File: config.mk
export PLATFORM = asap7
export DESIGN_NAME = sw_feeder_flat
export DESIGN_NICKNAME = d
export VERILOG_FILES = /design/src/rtl/sw_pkg.sv /design/src/rtl/sw_feeder_if.sv /design/src/rtl/sw_feeder.sv /design/src/flat_wrapper.sv
export SDC_FILE = /design/constraint.sdc
export NUM_CORES = 1
export LEC_CHECK = 0
export BUFFER_PORTS_ARGS = -buffer_cell BUFx3_ASAP7_75t_R
export CELL_PAD_IN_SITES_DETAIL_PLACEMENT = 0
export CELL_PAD_IN_SITES_GLOBAL_PLACEMENT = 2
export CORE_ASPECT_RATIO = 1.5
export CORE_MARGIN = 1.5
export CORE_UTILIZATION = 37
export CORNER = BC
export DETAILED_ROUTE_END_ITERATION = 8
export GPL_TIMING_DRIVEN = 0
export HOLD_SLACK_MARGIN = 6.0
export PLACE_DENSITY_LB_ADDON = 0.1
export SYNTH_ARGS = -nofsm -noshare
export SYNTH_HDL_FRONTEND = slang
export SYNTH_SLANG_ARGS = --single-unit
File: constraint.sdc
# times in ps, capacitances in fF
create_clock -name clk -period 230 [get_ports clk]
set_clock_uncertainty 5 [all_clocks]
set_input_delay 46 -clock clk [delete_from_list [all_inputs] [get_ports clk]]
set_output_delay 46 -clock clk [all_outputs]
set_load 2 [all_outputs]
File: src/rtl/sw_pkg.sv
// Shared constants and encodings for the Smith-Waterman feeder and the aligner it drives.
package sw_pkg;

   localparam int DEF_LEN_REF         = 64;
   localparam int DEF_LEN_QUERY       = 48;
   localparam int DEF_WIDTH_SCORE     = 8;
   localparam int DEF_WIDTH_POS_REF   = 7;
   localparam int DEF_WIDTH_POS_QUERY = 6;
   localparam int DEF_TIMEOUT         = 255;

   typedef enum logic [1:0] {
      BASE_A = 2'd0,
      BASE_C = 2'd1,
      BASE_G = 2'd2,
      BASE_T = 2'd3
   } base_t;

   typedef enum logic [1:0] {
      ST_IDLE   = 2'd0,
      ST_STREAM = 2'd1,
      ST_WAIT   = 2'd2,
      ST_DONE   = 2'd3
   } state_t;

endpackage

File: src/rtl/sw_feeder_if.sv
// Feeder-to-aligner link: base stream out, completion strobe and result back.
interface sw_feeder_if import sw_pkg::*; #(
   parameter int WIDTH_SCORE     = DEF_WIDTH_SCORE,
   parameter int WIDTH_POS_REF   = DEF_WIDTH_POS_REF,
   parameter int WIDTH_POS_QUERY = DEF_WIDTH_POS_QUERY
);

   // sw_valid marks one base pair per cycle with no backpressure; sw_finish is a
   // one-cycle strobe and sw_max/sw_pos_* are only meaningful in that same cycle.
   logic                       sw_valid;
   logic [1:0]                 sw_data_ref;
   logic [1:0]                 sw_data_query;
   logic                       sw_finish;
   logic [WIDTH_SCORE-1:0]     sw_max;
   logic [WIDTH_POS_REF-1:0]   sw_pos_ref;
   logic [WIDTH_POS_QUERY-1:0] sw_pos_query;

   modport master (
      output sw_valid, sw_data_ref, sw_data_query,
      input  sw_finish, sw_max, sw_pos_ref, sw_pos_query
   );

   modport slave (
      input  sw_valid, sw_data_ref, sw_data_query,
      output sw_finish, sw_max, sw_pos_ref, sw_pos_query
   );

endinterface

File: src/rtl/sw_feeder.sv
// Buffers host-written reference/query bases, streams them to the aligner and
// captures its result (or a timeout) for the host.
module sw_feeder import sw_pkg::*; #(
   parameter int LEN_REF         = DEF_LEN_REF,
   parameter int LEN_QUERY       = DEF_LEN_QUERY,
   parameter int WIDTH_SCORE     = DEF_WIDTH_SCORE,
   parameter int WIDTH_POS_REF   = DEF_WIDTH_POS_REF,
   parameter int WIDTH_POS_QUERY = DEF_WIDTH_POS_QUERY,
   parameter int TIMEOUT         = DEF_TIMEOUT
) (
   input  logic                       clk,
   input  logic                       reset,
   input  logic                       wr_en,
   input  logic                       wr_sel,
   input  logic [6:0]                 wr_addr,
   input  logic [1:0]                 wr_data,
   input  logic                       start,
   output logic                       busy,
   output logic                       done,
   output logic                       timeout,
   output logic [WIDTH_SCORE-1:0]     res_max,
   output logic [WIDTH_POS_REF-1:0]   res_pos_ref,
   output logic [WIDTH_POS_QUERY-1:0] res_pos_query,
   output state_t                     state,
   sw_feeder_if.master                sw
);

   localparam int RW = $clog2(LEN_REF);
   localparam int QW = $clog2(LEN_QUERY);
   localparam int CW = $clog2(TIMEOUT + 1);

   logic [1:0]    ref_buf   [LEN_REF];
   logic [1:0]    query_buf [LEN_QUERY];
   logic [RW-1:0] beat;
   logic [RW-1:0] beat_nxt;
   logic [CW-1:0] wait_cnt;

   logic          wr_ref;
   logic          wr_query;
   logic [1:0]    first_ref;
   logic [1:0]    first_query;
   logic [1:0]    next_ref;
   logic [1:0]    next_query;

   always_comb begin
      wr_ref      = wr_en && !busy && !wr_sel && (32'(wr_addr) < LEN_REF);
      wr_query    = wr_en && !busy &&  wr_sel && (32'(wr_addr) < LEN_QUERY);
      // A write landing on index 0 in the start cycle must appear on beat 0.
      first_ref   = (wr_ref && (wr_addr[RW-1:0] == '0)) ? wr_data : ref_buf[0];
      first_query = (wr_query && (wr_addr[QW-1:0] == '0)) ? wr_data : query_buf[0];
      beat_nxt    = beat + 1'b1;
      next_ref    = ref_buf[beat_nxt];
      next_query  = (32'(beat_nxt) < LEN_QUERY) ? query_buf[beat_nxt[QW-1:0]] : 2'b00;
   end

   always_ff @(posedge clk) begin
      if (reset) begin
         state            <= ST_IDLE;
         beat             <= '0;
         wait_cnt         <= '0;
         busy             <= 1'b0;
         done             <= 1'b0;
         timeout          <= 1'b0;
         res_max          <= '0;
         res_pos_ref      <= '0;
         res_pos_query    <= '0;
         sw.sw_valid      <= 1'b0;
         sw.sw_data_ref   <= 2'b00;
         sw.sw_data_query <= 2'b00;
         for (int i = 0; i < LEN_REF; i++) ref_buf[i] <= 2'b00;
         for (int i = 0; i < LEN_QUERY; i++) query_buf[i] <= 2'b00;
      end else begin
         if (wr_ref) ref_buf[wr_addr[RW-1:0]] <= wr_data;
         if (wr_query) query_buf[wr_addr[QW-1:0]] <= wr_data;
         done <= 1'b0;

         case (state)
            ST_IDLE: begin
               if (start) begin
                  state            <= ST_STREAM;
                  busy             <= 1'b1;
                  timeout          <= 1'b0;
                  res_max          <= '0;
                  res_pos_ref      <= '0;
                  res_pos_query    <= '0;
                  beat             <= '0;
                  sw.sw_valid      <= 1'b1;
                  sw.sw_data_ref   <= first_ref;
                  sw.sw_data_query <= first_query;
               end
            end

            ST_STREAM: begin
               if (32'(beat) == LEN_REF - 1) begin
                  state            <= ST_WAIT;
                  wait_cnt         <= '0;
                  sw.sw_valid      <= 1'b0;
                  sw.sw_data_ref   <= 2'b00;
                  sw.sw_data_query <= 2'b00;
               end else begin
                  beat             <= beat_nxt;
                  sw.sw_data_ref   <= next_ref;
                  sw.sw_data_query <= next_query;
               end
            end

            ST_WAIT: begin
               // Finish takes priority over a timeout expiring in the same cycle.
               if (sw.sw_finish) begin
                  state         <= ST_DONE;
                  busy          <= 1'b0;
                  done          <= 1'b1;
                  res_max       <= sw.sw_max;
                  res_pos_ref   <= sw.sw_pos_ref;
                  res_pos_query <= sw.sw_pos_query;
               end else if (32'(wait_cnt) == TIMEOUT - 1) begin
                  state   <= ST_DONE;
                  busy    <= 1'b0;
                  done    <= 1'b1;
                  timeout <= 1'b1;
               end else begin
                  wait_cnt <= wait_cnt + 1'b1;
               end
            end

            ST_DONE: state <= ST_IDLE;

            default: state <= ST_IDLE;
         endcase
      end
   end

endmodule

File: src/flat_wrapper.sv
// flat-port wrapper written by rule: the top's interface ports become plain ports
module sw_feeder_flat import sw_pkg::*;
#(
   parameter int LEN_REF         = DEF_LEN_REF,
   parameter int LEN_QUERY       = DEF_LEN_QUERY,
   parameter int WIDTH_SCORE     = DEF_WIDTH_SCORE,
   parameter int WIDTH_POS_REF   = DEF_WIDTH_POS_REF,
   parameter int WIDTH_POS_QUERY = DEF_WIDTH_POS_QUERY,
   parameter int TIMEOUT         = DEF_TIMEOUT
)
  (clk, reset, wr_en, wr_sel, wr_addr, wr_data, start, busy, done, timeout, res_max, res_pos_ref, res_pos_query, state, sw_sw_valid, sw_sw_data_ref, sw_sw_data_query, sw_sw_finish, sw_sw_max, sw_sw_pos_ref, sw_sw_pos_query);
  sw_feeder_if #(.WIDTH_SCORE(WIDTH_SCORE), .WIDTH_POS_REF(WIDTH_POS_REF), .WIDTH_POS_QUERY(WIDTH_POS_QUERY)) sw_i ();
  input  logic clk;
  input  logic reset;
  input  logic wr_en;
  input  logic wr_sel;
  input  logic [6:0] wr_addr;
  input  logic [1:0] wr_data;
  input  logic start;
  output logic busy;
  output logic done;
  output logic timeout;
  output logic [WIDTH_SCORE-1:0] res_max;
  output logic [WIDTH_POS_REF-1:0] res_pos_ref;
  output logic [WIDTH_POS_QUERY-1:0] res_pos_query;
  output state_t state;
  output wire logic [$bits(sw_i.sw_valid)-1:0] sw_sw_valid;
  output wire logic [$bits(sw_i.sw_data_ref)-1:0] sw_sw_data_ref;
  output wire logic [$bits(sw_i.sw_data_query)-1:0] sw_sw_data_query;
  input wire logic [$bits(sw_i.sw_finish)-1:0] sw_sw_finish;
  input wire logic [$bits(sw_i.sw_max)-1:0] sw_sw_max;
  input wire logic [$bits(sw_i.sw_pos_ref)-1:0] sw_sw_pos_ref;
  input wire logic [$bits(sw_i.sw_pos_query)-1:0] sw_sw_pos_query;
  assign sw_sw_valid = sw_i.sw_valid;
  assign sw_sw_data_ref = sw_i.sw_data_ref;
  assign sw_sw_data_query = sw_i.sw_data_query;
  assign sw_i.sw_finish = sw_sw_finish;
  assign sw_i.sw_max = sw_sw_max;
  assign sw_i.sw_pos_ref = sw_sw_pos_ref;
  assign sw_i.sw_pos_query = sw_sw_pos_query;
  sw_feeder #(.LEN_REF(LEN_REF), .LEN_QUERY(LEN_QUERY), .WIDTH_SCORE(WIDTH_SCORE), .WIDTH_POS_REF(WIDTH_POS_REF), .WIDTH_POS_QUERY(WIDTH_POS_QUERY), .TIMEOUT(TIMEOUT)) u_core (.clk(clk), .reset(reset), .wr_en(wr_en), .wr_sel(wr_sel), .wr_addr(wr_addr), .wr_data(wr_data), .start(start), .busy(busy), .done(done), .timeout(timeout), .res_max(res_max), .res_pos_ref(res_pos_ref), .res_pos_query(res_pos_query), .state(state), .sw(sw_i));
endmodule
# Yosys cells after proc, flatten, opt, wreduce, memory -nomap -nowiden
# Memory sizes are Yosys's and may differ from the RTL's.
# Cells that the tools add are included.
dict set report word_totals {
  ff_bits 45
  mem_bits_rw 224
  input_bits 36
  output_inout_bits 31
  wordCells 113
  mem_count 2
}
dict set report op_classes {
  addsub 2
  order_cmp 3
  n_eq_ne 13
  n_mux 55
  bitwise_logic 1
  reduce_logical 25
}
# name depth word_bits rd rd_ports_with_merged_regs write_ports line_no
set mem_list {}
lappend mem_list {u_core.ref_buf 64 2 2 0 64 sw_feeder.sv:32} ;# logic [1:0] ref_buf [LEN_REF];
lappend mem_list {u_core.query_buf 48 2 2 0 48 sw_feeder.sv:33} ;# logic [1:0] query_buf [LEN_QUERY];
# operator count
set ops {}
lappend ops {{two-way mux 8 bit} 5}
lappend ops {{one-hot mux 8 bit (2 select lines)} 2}
lappend ops {{two-way mux 6 bit} 5}
lappend ops {{two-way mux 2 bit} 13}
lappend ops {{one-hot mux 6 bit (2 select lines)} 2}
lappend ops {{two-way mux 1 bit} 19}
lappend ops {{AND reduction 3 bit} 5}
lappend ops {{two-way mux 7 bit} 2}
lappend ops {{one-hot mux 7 bit (2 select lines)} 1}
lappend ops {{inequality test 2 bit, second input constant} 5}
lappend ops {{adder 8 x 1 -> 8 bit, second input constant} 1}
lappend ops {{== test 8 bit, second input constant} 1}
lappend ops {{one-hot mux 2 bit (2 select lines)} 2}
lappend ops {{one-hot mux 2 bit (4 select lines)} 1}
lappend ops {{AND reduction 4 bit} 2}
lappend ops {{logical AND 1 bit} 7}
lappend ops {{less-than comparator 7 x 6 -> 1 bit, second input constant} 1}
lappend ops {{less-than comparator 7 bit, second input constant} 1}
lappend ops {{adder 6 x 1 -> 6 bit, second input constant} 1}
lappend ops {{== test 6 bit, second input constant} 1}
lappend ops {{logical NOT 6 bit} 1}
lappend ops {{less-than comparator 6 bit, second input constant} 1}
lappend ops {{one-hot mux 1 bit (2 select lines)} 3}
lappend ops {{nonzero test 2 bit} 3}
lappend ops {{other kinds (9)} 14}

# Depth between registers and ports, before layout
# Gate-level depths: netlist (run 1).
dict set report logic_depth {
  depth_word 9
  mapped_depth 10
  depth_no_buf 7
}

# Worst setup path before layout (run 1)
# OpenSTA, ideal clock, no wires.
dict set report synth_timing {
  path_kind {in2reg}
  startpoint {in wr_addr[4]}
  endpoint {mem u_core.query_buf[11][0]}
  arrival_ps 219.0
  path_slack_ps -9.1
  stages 9
  cell_sequence {BUFx6f -> AND2x4 -> OR4x2 -> NOR2x1 -> AND4x1 -> BUFx2 -> NAND2x1 -> OAI21x1 -> OA21x2}
}
# element line_no
set synth_lines {}
lappend synth_lines {{from (decl)} flat_wrapper.sv:17} ;# input logic [6:0] wr_addr;
lappend synth_lines {{to (decl)} sw_feeder.sv:33}

# Worst setup path in the final report (run 1)
dict set report layout_timing {
  startpoint {reg u_core.beat[1]}
  endpoint {reg, netlist name u_core.sw.sw_data_ref[0]}
}
dict set report layout_between {
  elab_chain_cells 4
  elab_cells_between_ends 5
  cone_classes {add/sub (1); eq/ne (1); mux (2); memory (1)}
}
# element line_no
set layout_lines {}
lappend layout_lines {{from (decl)} sw_feeder.sv:34} ;# logic [RW-1:0] beat;
lappend layout_lines {{from (signal assigned)} sw_feeder.sv:101} ;# beat <= beat_nxt;
lappend layout_lines {{adder 6 x 1 -> 6 bit} sw_feeder.sv:51} ;# beat_nxt = beat + 1'b1;
lappend layout_lines {{memory (64 x 2 bit)} -}
lappend layout_lines {{two-way mux 2 bit *} sw_feeder.sv:94} ;# if (32'(beat) == LEN_REF - 1) begin
lappend layout_lines {{one-hot mux 2 bit (2 select lines) *} sw_feeder.sv:77} ;# case (state)
# Mark *: on every way between the ends. The rest lies on a longest branch, timed or not.
# A chain may end at the register's enable or synchronous reset.

==> impl_metrics.py, run 1 <==
metrics = {
    "placement": {
        "portBuffers": 61,
        "gp_congestion": 0.6267,
        "post-dp-hpwl_um": 5588,
        "placed_cell_area_um2": 218.0,
    },
    "route": {
        "wl_m4_um": 543,
        "viasPerCell": 8.245,
        "drt-m2-wl_um": 2715,
        "wl_per_cell_um": 3.789,
        "first_pass_iters": 4,
        "highest_layer": "M5",
        "wl_m3_um": 3971,
        "drt_iter0_markers": 438,
        "routed_wirelength_um": 7596,
        "dr_total_vias": 16530,
        "antenna_left": 0,
        "route.detailed.drc": 0,
    },
    "worst_setup_path": {
        "cp_slowest_cell": "DFFHQNx1",
        "cp_num_buf_inv": 4,
        "required_ps": 283,
        "path_max_fanout": 5,
        "end_kind": "flip-flop",
        "crit_chain": "BUFx6f > INVx6 > BUFx12f > BUFx4f > AO32x1 > OA211x2 > NOR2x1 > AO221x1 > AND5x1 > OR3x1",
        "crit_cells": 10,
        "reg2reg_depth": 10,
        "cp_top_family": "compound AO/OA/AOI/OAI gates",
        "worst-setup-path-type": "flip-flop to flip-flop",
        "critical_path.max_stage_delay_ps": 47,
        "arrival_ps": 306,
        "crit_path_start_kind": "flip-flop",
    },
    "cts": {
        "cts_buffer_depth": 3,
        "htreeDepth": 1,
        "ctsRootBufferMaster": "BUFx8",
        "cts_tree": "done",
        "cts_sinks": 269,
        "cts_buffers": 16,
        "clock_latency_ps": 70,
        "path_clk_slew_ps": 16,
    },
    "global_routing": {
        "grt_use_total_pct": 12.37,
        "grt-ovfl-total": 0,
        "grt_pass1_vias": 13910,
        "grt_pass1_wl_um": 10180,
        "grt_max_degree": 26,
    },
    "pwr": {
        "leakagePower_nw": 170.0,
        "max-vdd-ir-drop_uv": 6568,
        "power_w": 0.003615,
        "power_density_nw_per_um2": 15350,
    },
    "min_path": {
        "hp-class": "input pin to flip-flop",
        "whs_path_depth": 4,
    },
    "synth": {
        "synth.top_cells.by_area": "DFFHQNx1 38%, OA21x2 8.3%, AO21x1 7.5%, OAI21x1 6.5%, OR3x1 4.4%",
        "synth_fp_nets": 1678,
        "yosysUniqueCellTypes": 37,
        "synth-seq-area-share_pct": 38.15,
        "synth_warnings": 3,
        "yosys.area.top_type": "DFFHQNx1",
        "ys_seq_elements": 269,
        "avgSynthCellArea_um2": 0.1252,
        "syn_area_um2": 205.6,
        "synth.top_cell.area_share_pct": 38.15,
        "postSynthCellCount": 1642,
    },
    "floorplanning": {
        "die_w_um": 22.25,
        "core_um2": 550.2,
        "num_io_pins": 67,
        "start_util_pct": 37.38,
        "design.die.area_um2": 709.1,
        "row_count": 106,
        "die_h_um": 31.87,
    },
    "cells_and_area": {
        "design_area_um2": 235.5,
        "antennaDiodeCount": 0,
        "drive_gt1_share_pct": 39.88,
        "final_nets": 1820,
        "layout_common_cells": "267 x DFFHQNx1, 177 x AO21x1, 168 x OA21x2",
        "final_common_cell": "DFFHQNx1",
        "area_growth_pct": 14.52,
    },
    "timing": {
        "setup_slack_ps": -22.86,
        "slew_viol_final": 0,
        "finalHoldViolCount": 0,
        "setup_viol": 14,
        "rsz0062_at_grt": "true",
        "worst_pin_slew_ps": 84.11,
        "max_slew_margin_pct": 73.71,
        "holdWs_ps": 9.326,
        "period_share_pct": 109.9,
        "min_period_ps": 252.9,
        "fmax_mhz": 3955,
    },
    "job": {
        "cap_violations": 0,
    },
    "outcome": {
        "violations": "setup timing",
        "status": "finished with violations",
    },
}
==> cells in the mapped netlist (all sizes together) <==
library cell,n
OR5,5
OAI22,2
AO22,6
AO31,1
AND3,43
XOR2,2
AND5,2
INV,154
AND2,72
XNOR2,3
OA22,15
NOR2,87
AOI211,11
NOR3,19
OA21,168
OA222,13
AO211,1
AO32,15
NAND2,89
AOI21,9
OA31,1
DFFHQN,269
OR3,104
AO221,11
BUF,136
AND4,6
AO21,187
OR2,23
OAI21,114
OA211,66
OR4,8
==> repair_timing <==
action | 4_1_cts | 5_1_grt
resized for setup | 97 | 30
hold buffers | 31 | 0
setup buffers | 18 | 11
pin swaps | 16 | 17
cloned | 4 | 1
endpoints found under the hold margin | 26 | 0
endpoints found under the setup margin | 153 | 107
==> worst register-to-register path: stages (launching register included) <==
cell and delay, ps:
DFFHQNx1 47, BUFx6f 22, INVx6 12, BUFx12f 15, BUFx4f 16, AO32x1 22
OA211x2 27, NOR2x1 9, AO221x1 24, AND5x1 31, OR3x1 13
==> cell families after synthesis <==
group / share of synthesized area, %
compound gates: 32.68
simple gates: 20.43
buf+inv: 8.352
flops: 38.15
xor+xnor: 0.3900
==> worst paths after layout <==
check | from | end | slack (ps)
setup / recovery | u_core.beat[1] | u_core.sw.sw_data_ref[0] | -23
hold / removal | sw_sw_pos_query[1] | u_core.res_pos_query[1] | 9
setup reg to reg | u_core.beat[1] | u_core.sw.sw_data_ref[0] | -23
hold reg to reg | u_core.timeout | u_core.timeout | 36
==> through the flow <==
step                setup WS, ps  std cells  TNS (ps)  utilization (%)
detailed placement        -51.13       1915     -3980            39.63
global route              -24.07       2005    -187.7            42.80
CTS                       -16.55       1994    -120.6            42.32
floorplan                 -4.514       1642    -91.34                -
global placement          -54.01       1915     -3983            39.63
finish                    -22.86       2005    -124.5            42.80
==> per-layer routing <==
layer	track usage [%]	vias up
M1	-	5956
M2	25.68	9440
M3	28.01	980
M4	1.806	155
M5	3.902	0
M6	0	0
M7	0	-
==> where the power goes <==
| group | total, W | switching, W | internal [W] |
|---|---|---|---|
| Clock | 0.00147 | 0.000678 | 0.000791 |
| Combinational | 0.000372 | 0.000237 | 0.000135 |
| Sequential | 0.00177 | 0.00000519 | 0.00177 |
| Total | 0.00361 | 0.000920 | 0.00269 |
==> flip-flops by register name, summed over array words and instances, names as in the netlist, 2 cells and up <==
signal	cells
u_core.res_max	8
u_core.beat	6
u_core.wait_cnt	8
u_core.state	2
u_core.res_pos_ref	7
u_core.sw.sw_data_query	2
u_core.ref_buf	128
u_core.query_buf	96
u_core.sw.sw_data_ref	2
u_core.res_pos_query	6
==> final cells by class <==
class                      count  area [um2]
timing repair buffer         126       11.18
buffer                       134       13.36
sequential                   269       78.47
clock inverter                 4      0.3208
inverter                     154       6.882
clock buffer                  23       6.386
multi-input combinational   1083       112.7
tap                          212       6.182
fill                        2832       314.7
No activity file was read; power rests on OpenSTA's default activity.
==> run 2: changes to the inputs <==
Settings changed: CAP_MARGIN from default to 20, PLACE_DENSITY from default to 0.79, PLACE_DENSITY_LB_ADDON 0.1 to default.
==> run 2 against run 1 <==
- the flow still finishes with violations (setup timing)
- die area stayed put
- hold slack lost 1.9 ps
- clock power is 5% lower
- setup slack improved by 4.5 ps
- non-clock buffer count shrank 7
- sequential cell count did not move
- routed wire length shrank 7.9%
- design area decreased by 1.4%
- register-to-register slack gained 5 ps
- critical path type unchanged
- largest cell class unchanged
==> impl_metrics.py, run 2 (same netlist as run 1, synthesis figures left out) <==
metrics = {
    "outcome": {
        "status": "finished with violations",
        "violations": "setup timing",
    },
    "cts": {
        "cts_tree": "done",
        "clock_latency_ps": 67,
        "cts_buffer_depth": 3,
        "htreeDepth": 1,
        "cts_sinks": 269,
        "ctsRootBufferMaster": "BUFx8",
        "path_clk_slew_ps": 23,
        "cts_buffers": 15,
    },
    "timing": {
        "max_slew_margin_pct": 78.59,
        "slew_viol_final": 0,
        "setup_viol": 9,
        "rsz0062_at_grt": "true",
        "min_period_ps": 248.3,
        "worst_pin_slew_ps": 68.52,
        "fmax_mhz": 4027,
        "holdWs_ps": 7.420,
        "finalHoldViolCount": 0,
        "setup_slack_ps": -18.31,
        "period_share_pct": 108.0,
    },
    "pwr": {
        "combPwrFrac_pct": 10.3,
        "leakagePower_nw": 166.6,
        "clkPwrFrac_pct": 39.4,
        "power.switching_w": 0.0009075,
        "p_int_w": 0.002613,
        "max-vdd-ir-drop_uv": 5344,
        "power_density_nw_per_um2": 15160,
        "p_sw_share_pct": 25.78,
        "power_w": 0.003520,
        "pwr-share-seq_pct": 50.3,
    },
    "cells_and_area": {
        "drive_gt1_share_pct": 38.12,
        "antennaDiodeCount": 0,
        "largest-register": "u_core.ref_buf",
        "design_area_um2": 232.2,
        "nFillCells": 2791,
        "largest_reg_flops": 128,
        "layout_common_cells": "266 x DFFHQNx1, 177 x AO21x1, 168 x OA21x2",
        "final_common_cell": "DFFHQNx1",
        "biggestRegsByFlops": "u_core.ref_buf (128), u_core.query_buf (96)",
        "area_growth_pct": 12.92,
        "final_nets": 1812,
    },
    "floorplanning": {
        "start_util_pct": 37.38,
        "row_count": 106,
        "die_w_um": 22.25,
        "core_um2": 550.2,
        "num_io_pins": 67,
        "design.die.area_um2": 709.1,
        "die_h_um": 31.87,
    },
    "route": {
        "dr_total_vias": 16370,
        "first_pass_iters": 6,
        "route.detailed.drc": 0,
        "viasPerCell": 8.202,
        "antenna_left": 0,
        "wl_per_cell_um": 3.506,
        "routed_wirelength_um": 6998,
        "drt_iter0_markers": 318,
    },
    "placement": {
        "pre_cts_ws_ps": -40.62,
        "portBuffers": 61,
        "post-dp-hpwl_um": 5275,
        "gp_congestion": 0.6729,
        "placed_cell_area_um2": 218.0,
    },
    "worst_setup_path": {
        "crit_chain": "BUFx3 > OA21x2 > OR2x2 > OR3x1 > OA211x2 > OR3x1 > AND5x1 > OR3x1",
        "required_ps": 288,
        "cp_slowest_cell": "DFFHQNx1",
        "arrival_ps": 307,
        "worst-setup-path-type": "flip-flop to flip-flop",
        "cpMostUsedCell": "OR3x1",
        "end_kind": "flip-flop",
        "r2r_slack_ps": -18,
        "path_max_fanout": 6,
        "critical_path.max_stage_delay_ps": 46,
        "crit_path_start_kind": "flip-flop",
    },
    "global_routing": {
        "grt_pass1_wl_um": 9577,
        "grt_pass1_vias": 13960,
        "grt_max_degree": 28,
        "grt-ovfl-total": 0,
        "grt_use_total_pct": 11.33,
    },
    "job": {
        "cap_violations": 0,
    },
    "min_path": {
        "hp-class": "input pin to flip-flop",
    },
}
-- run 2: cell types whose count changed in the layout (fill, tap and decap cells not counted), sizes merged --
cell	delta
BUF	-10
INV	+1
-- run 2: timing repair --
| item | CTS | global route |
|---|---|---|
| hold buffers | 25 | 0 |
| pin swaps | 1 | 16 |
| setup buffers | 8 | 18 |
| setup endpoints to repair | 60 | 75 |
| hold endpoints to repair | 26 | 0 |
| resized for setup | 58 | 31 |
| gates cloned | 0 | 5 |
-- run 2: critical path: cells and delay by family (launching register included) --
family	cells	cell delay, ps
AOI/OAI and AO/OA	2	56
buffers and inverters	1	21
DFF	1	46
and+or+nand+nor	5	117
-- run 2: routing by layer --
metal  part of all wire, %  up-vias  GRT usage, %  wire (um)
M2                      36     9249         23.70       2518
M7                   0.043        -             0          3
M4                     8.1      147         2.199        566
M1                       -     5938             -          -
M3                      53     1033         25.87       3699
M5                     3.0        2         2.539        211
M6                       0        2             0          0
-- run 2: through the flow --
stage	std cells	utilization, %	TNS, ps
finish	1996	42.20	-79.78
global route	1996	42.20	-97.76
CTS	1973	41.54	-34.56
detailed placement	1915	39.63	-3168
global placement	1915	39.63	-3155
floorplan	1642	-	-91.34
-- run 2: final timing paths --
kind / startpoint / endpoint / cells after the start
setup / recovery: u_core.beat[1] / u_core.sw.sw_data_ref[0] / 8
hold / removal: sw_sw_max[0] / u_core.res_max[0] / 4
setup reg to reg: u_core.beat[1] / u_core.sw.sw_data_ref[0] / 8
hold reg to reg: u_core.timeout / u_core.timeout / 1
-- run 2: power groups by stage --
stage / clock network [W] / registers (W) / logic, W
floorplan: 0 / 0.00183 / 0.000226
global placement: 0 / 0.00183 / 0.000320
detailed placement: 0 / 0.00183 / 0.000319
CTS: 0.00138 / 0.00177 / 0.000341
global route: 0.00143 / 0.00177 / 0.000369
finish: 0.00139 / 0.00177 / 0.000362
-- run 2: layout make-up --
type	instances	area, um2	share of cell area (%)
repair buffers	117	9.973	4.295
multi-input cells	1083	111.1	47.85
inverters	154	6.823	2.939
clock buffers	20	5.672	2.443
clock inverters	5	0.4666	0.2009
well taps	212	6.182	2.662
flip-flops and latches	269	78.48	33.80
plain buffers	136	13.49	5.808
==> run 3: changes to the inputs <==
Settings changed: ABC_CLOCK_PERIOD_IN_PS from default to 230, TNS_END_PERCENT from default to 1.
==> run 3 against run 2 <==
- the flow still finishes with violations (setup timing)
- combinational power decreased by 1%
- global-route usage grew 0.18 points
- die area unchanged
- cell count fell by 0.50%
- via count decreased by 0.59%
- count of clock-buffer cells in the layout grew 2
- total power is 2.8% lower
- design area shrank 0.60%
- critical endpoint is now u_core.sw.sw_data_ref[1]
- highest routed layer is now M5
==> impl_metrics.py, run 3 (same netlist as run 1, synthesis figures left out) <==
metrics = {
    "route": {
        "wl_per_cell_um": 3.527,
        "antenna_left": 0,
        "first_pass_iters": 4,
        "wl_m4_um": 619,
        "dr_total_vias": 16270,
        "viasPerCell": 8.194,
        "wl_m3_um": 3584,
        "routed_wirelength_um": 7004,
        "drt_iter0_markers": 348,
        "drt-m2-wl_um": 2457,
        "route.detailed.drc": 0,
    },
    "cts": {
        "cts_buffer_depth": 3,
        "path_clk_slew_ps": 15,
        "ctsRootBufferMaster": "BUFx8",
        "cts_sinks": 269,
        "cts_tree": "done",
        "clock_latency_ps": 67,
        "htreeDepth": 1,
        "cts_buffers": 15,
    },
    "floorplanning": {
        "design.die.area_um2": 709.1,
        "row_count": 106,
        "die_w_um": 22.25,
        "num_io_pins": 67,
        "start_util_pct": 37.38,
        "die_h_um": 31.87,
        "core_um2": 550.2,
    },
    "timing": {
        "worst_pin_slew_ps": 68.54,
        "rsz0062_at_grt": "true",
        "min_period_ps": 251.3,
        "setup_slack_ps": -21.34,
        "setup_viol": 38,
        "max_slew_margin_pct": 78.58,
        "period_share_pct": 109.3,
        "finalSetupTns_ps": -211.4,
        "fmax_mhz": 3979,
        "slew_viol_final": 0,
        "finalHoldViolCount": 0,
    },
    "cells_and_area": {
        "largest-register": "u_core.ref_buf",
        "area_growth_pct": 12.24,
        "biggestRegsByFlops": "u_core.ref_buf (128), u_core.query_buf (96)",
        "largest_reg_flops": 128,
        "design_area_um2": 230.8,
        "antennaDiodeCount": 0,
        "nFillCells": 2750,
        "final_nets": 1804,
        "stdcell_count": 1986,
        "layout_common_cells": "267 x DFFHQNx1, 177 x AO21x1, 168 x OA21x2",
        "drive_gt1_share_pct": 37.03,
        "final_common_cell": "DFFHQNx1",
    },
    "pwr": {
        "power_density_nw_per_um2": 14820,
        "leakagePower_nw": 165.7,
        "max-vdd-ir-drop_uv": 5567,
        "power_w": 0.003421,
    },
    "global_routing": {
        "grt_pass1_wl_um": 9715,
        "grt_use_total_pct": 11.51,
        "grt_pass1_vias": 14300,
        "grt-ovfl-total": 0,
        "grt_max_degree": 26,
    },
    "worst_setup_path": {
        "cp_slowest_cell": "DFFHQNx1",
        "crit_chain": "BUFx6f > INVx3 > BUFx6f > BUFx12f > AND3x1 > AO21x1 > AOI211x1 > OA31x2 > AO21x1 > OA21x2",
        "path_max_fanout": 10,
        "arrival_ps": 308,
        "end_kind": "flip-flop",
        "crit_path_start_kind": "flip-flop",
        "required_ps": 287,
        "worst-setup-path-type": "flip-flop to flip-flop",
        "critical_path.max_stage_delay_ps": 47,
    },
    "placement": {
        "pre_cts_ws_ps": -45.42,
        "portBuffers": 61,
        "post-dp-hpwl_um": 5264,
        "placed_cell_area_um2": 217.7,
        "dp.cells": 1915,
        "gp_congestion": 0.6591,
    },
    "min_path": {
        "hp-class": "input pin to flip-flop",
    },
    "outcome": {
        "status": "finished with violations",
        "violations": "setup timing",
    },
    "job": {
        "cap_violations": 0,
    },
}
run 3: changes by cell type in the layout (fill, tap and decap cells not counted), sizes merged:
cell | before | now
BUF | 273 | 267
INV | 159 | 155
run 3: stage by stage:
step / hold slack (ps) / utilization (%)
after floorplan: 34.28 / -
after global placement: 35.79 / 39.57
after detailed placement: 36.61 / 39.57
after CTS: 6.983 / 41.78
after global routing: 6.589 / 41.95
final: 8.701 / 41.95
run 3: worst max-delay path: cells and delay by family, from the launching register on:
family / cells / cell delay, ps
flops: 1 / 47
buf+inv: 4 / 68
simple gates: 1 / 23
compound gates: 5 / 87
run 3: per-layer routing:
| layer | share of wire, % | GRT usage [%] | up-vias |
|---|---|---|---|
| M4 | 8.8 | 2.538 | 168 |
| M5 | 4.9 | 3.542 | 0 |
| M6 | 0 | 0 | 0 |
| M2 | 35 | 23.63 | 9076 |
| M1 | - | - | 5920 |
| M3 | 51 | 25.71 | 1110 |
| M7 | 0 | 0 | - |
run 3: final timing paths:
check | startpoint | slack [ps] | endpoint | cells past startpoint
setup / recovery | u_core.beat[0] | -21 | u_core.sw.sw_data_ref[1] | 10
hold / removal | wr_data[1] | 9 | u_core.ref_buf[0][1] | 4
setup reg to reg | u_core.beat[0] | -21 | u_core.sw.sw_data_ref[1] | 10
hold reg to reg | u_core.timeout | 36 | u_core.timeout | 1
run 3: cell type report:
type / count / area [um2] / area share [%]
multi-input combinational: 1083 / 110.8 / 48.01
sequential: 269 / 78.47 / 34.00
buffer: 136 / 13.46 / 5.831
timing repair buffer: 109 / 9.564 / 4.144
inverter: 154 / 6.794 / 2.944
tap: 212 / 6.182 / 2.678
clock buffer: 22 / 5.453 / 2.363
clock inverter: 1 / 0.07290 / 0.03159
run 3: report_power, final:
group	switching (W)	internal, W	leakage (nW)
clock network	0.000633	0.000657	5.37
logic	0.000225	0.000132	116
registers	0.00000478	0.00177	44.5
total	0.000863	0.00256	166
run 3: repair_timing:
item	in CTS	in global routing
hold buffers	23	0
gates cloned	6	1
pin swaps	12	6
gates resized for setup	87	5
setup buffers	14	4
endpoints found under the setup margin	58	78
hold endpoints to repair	24	0
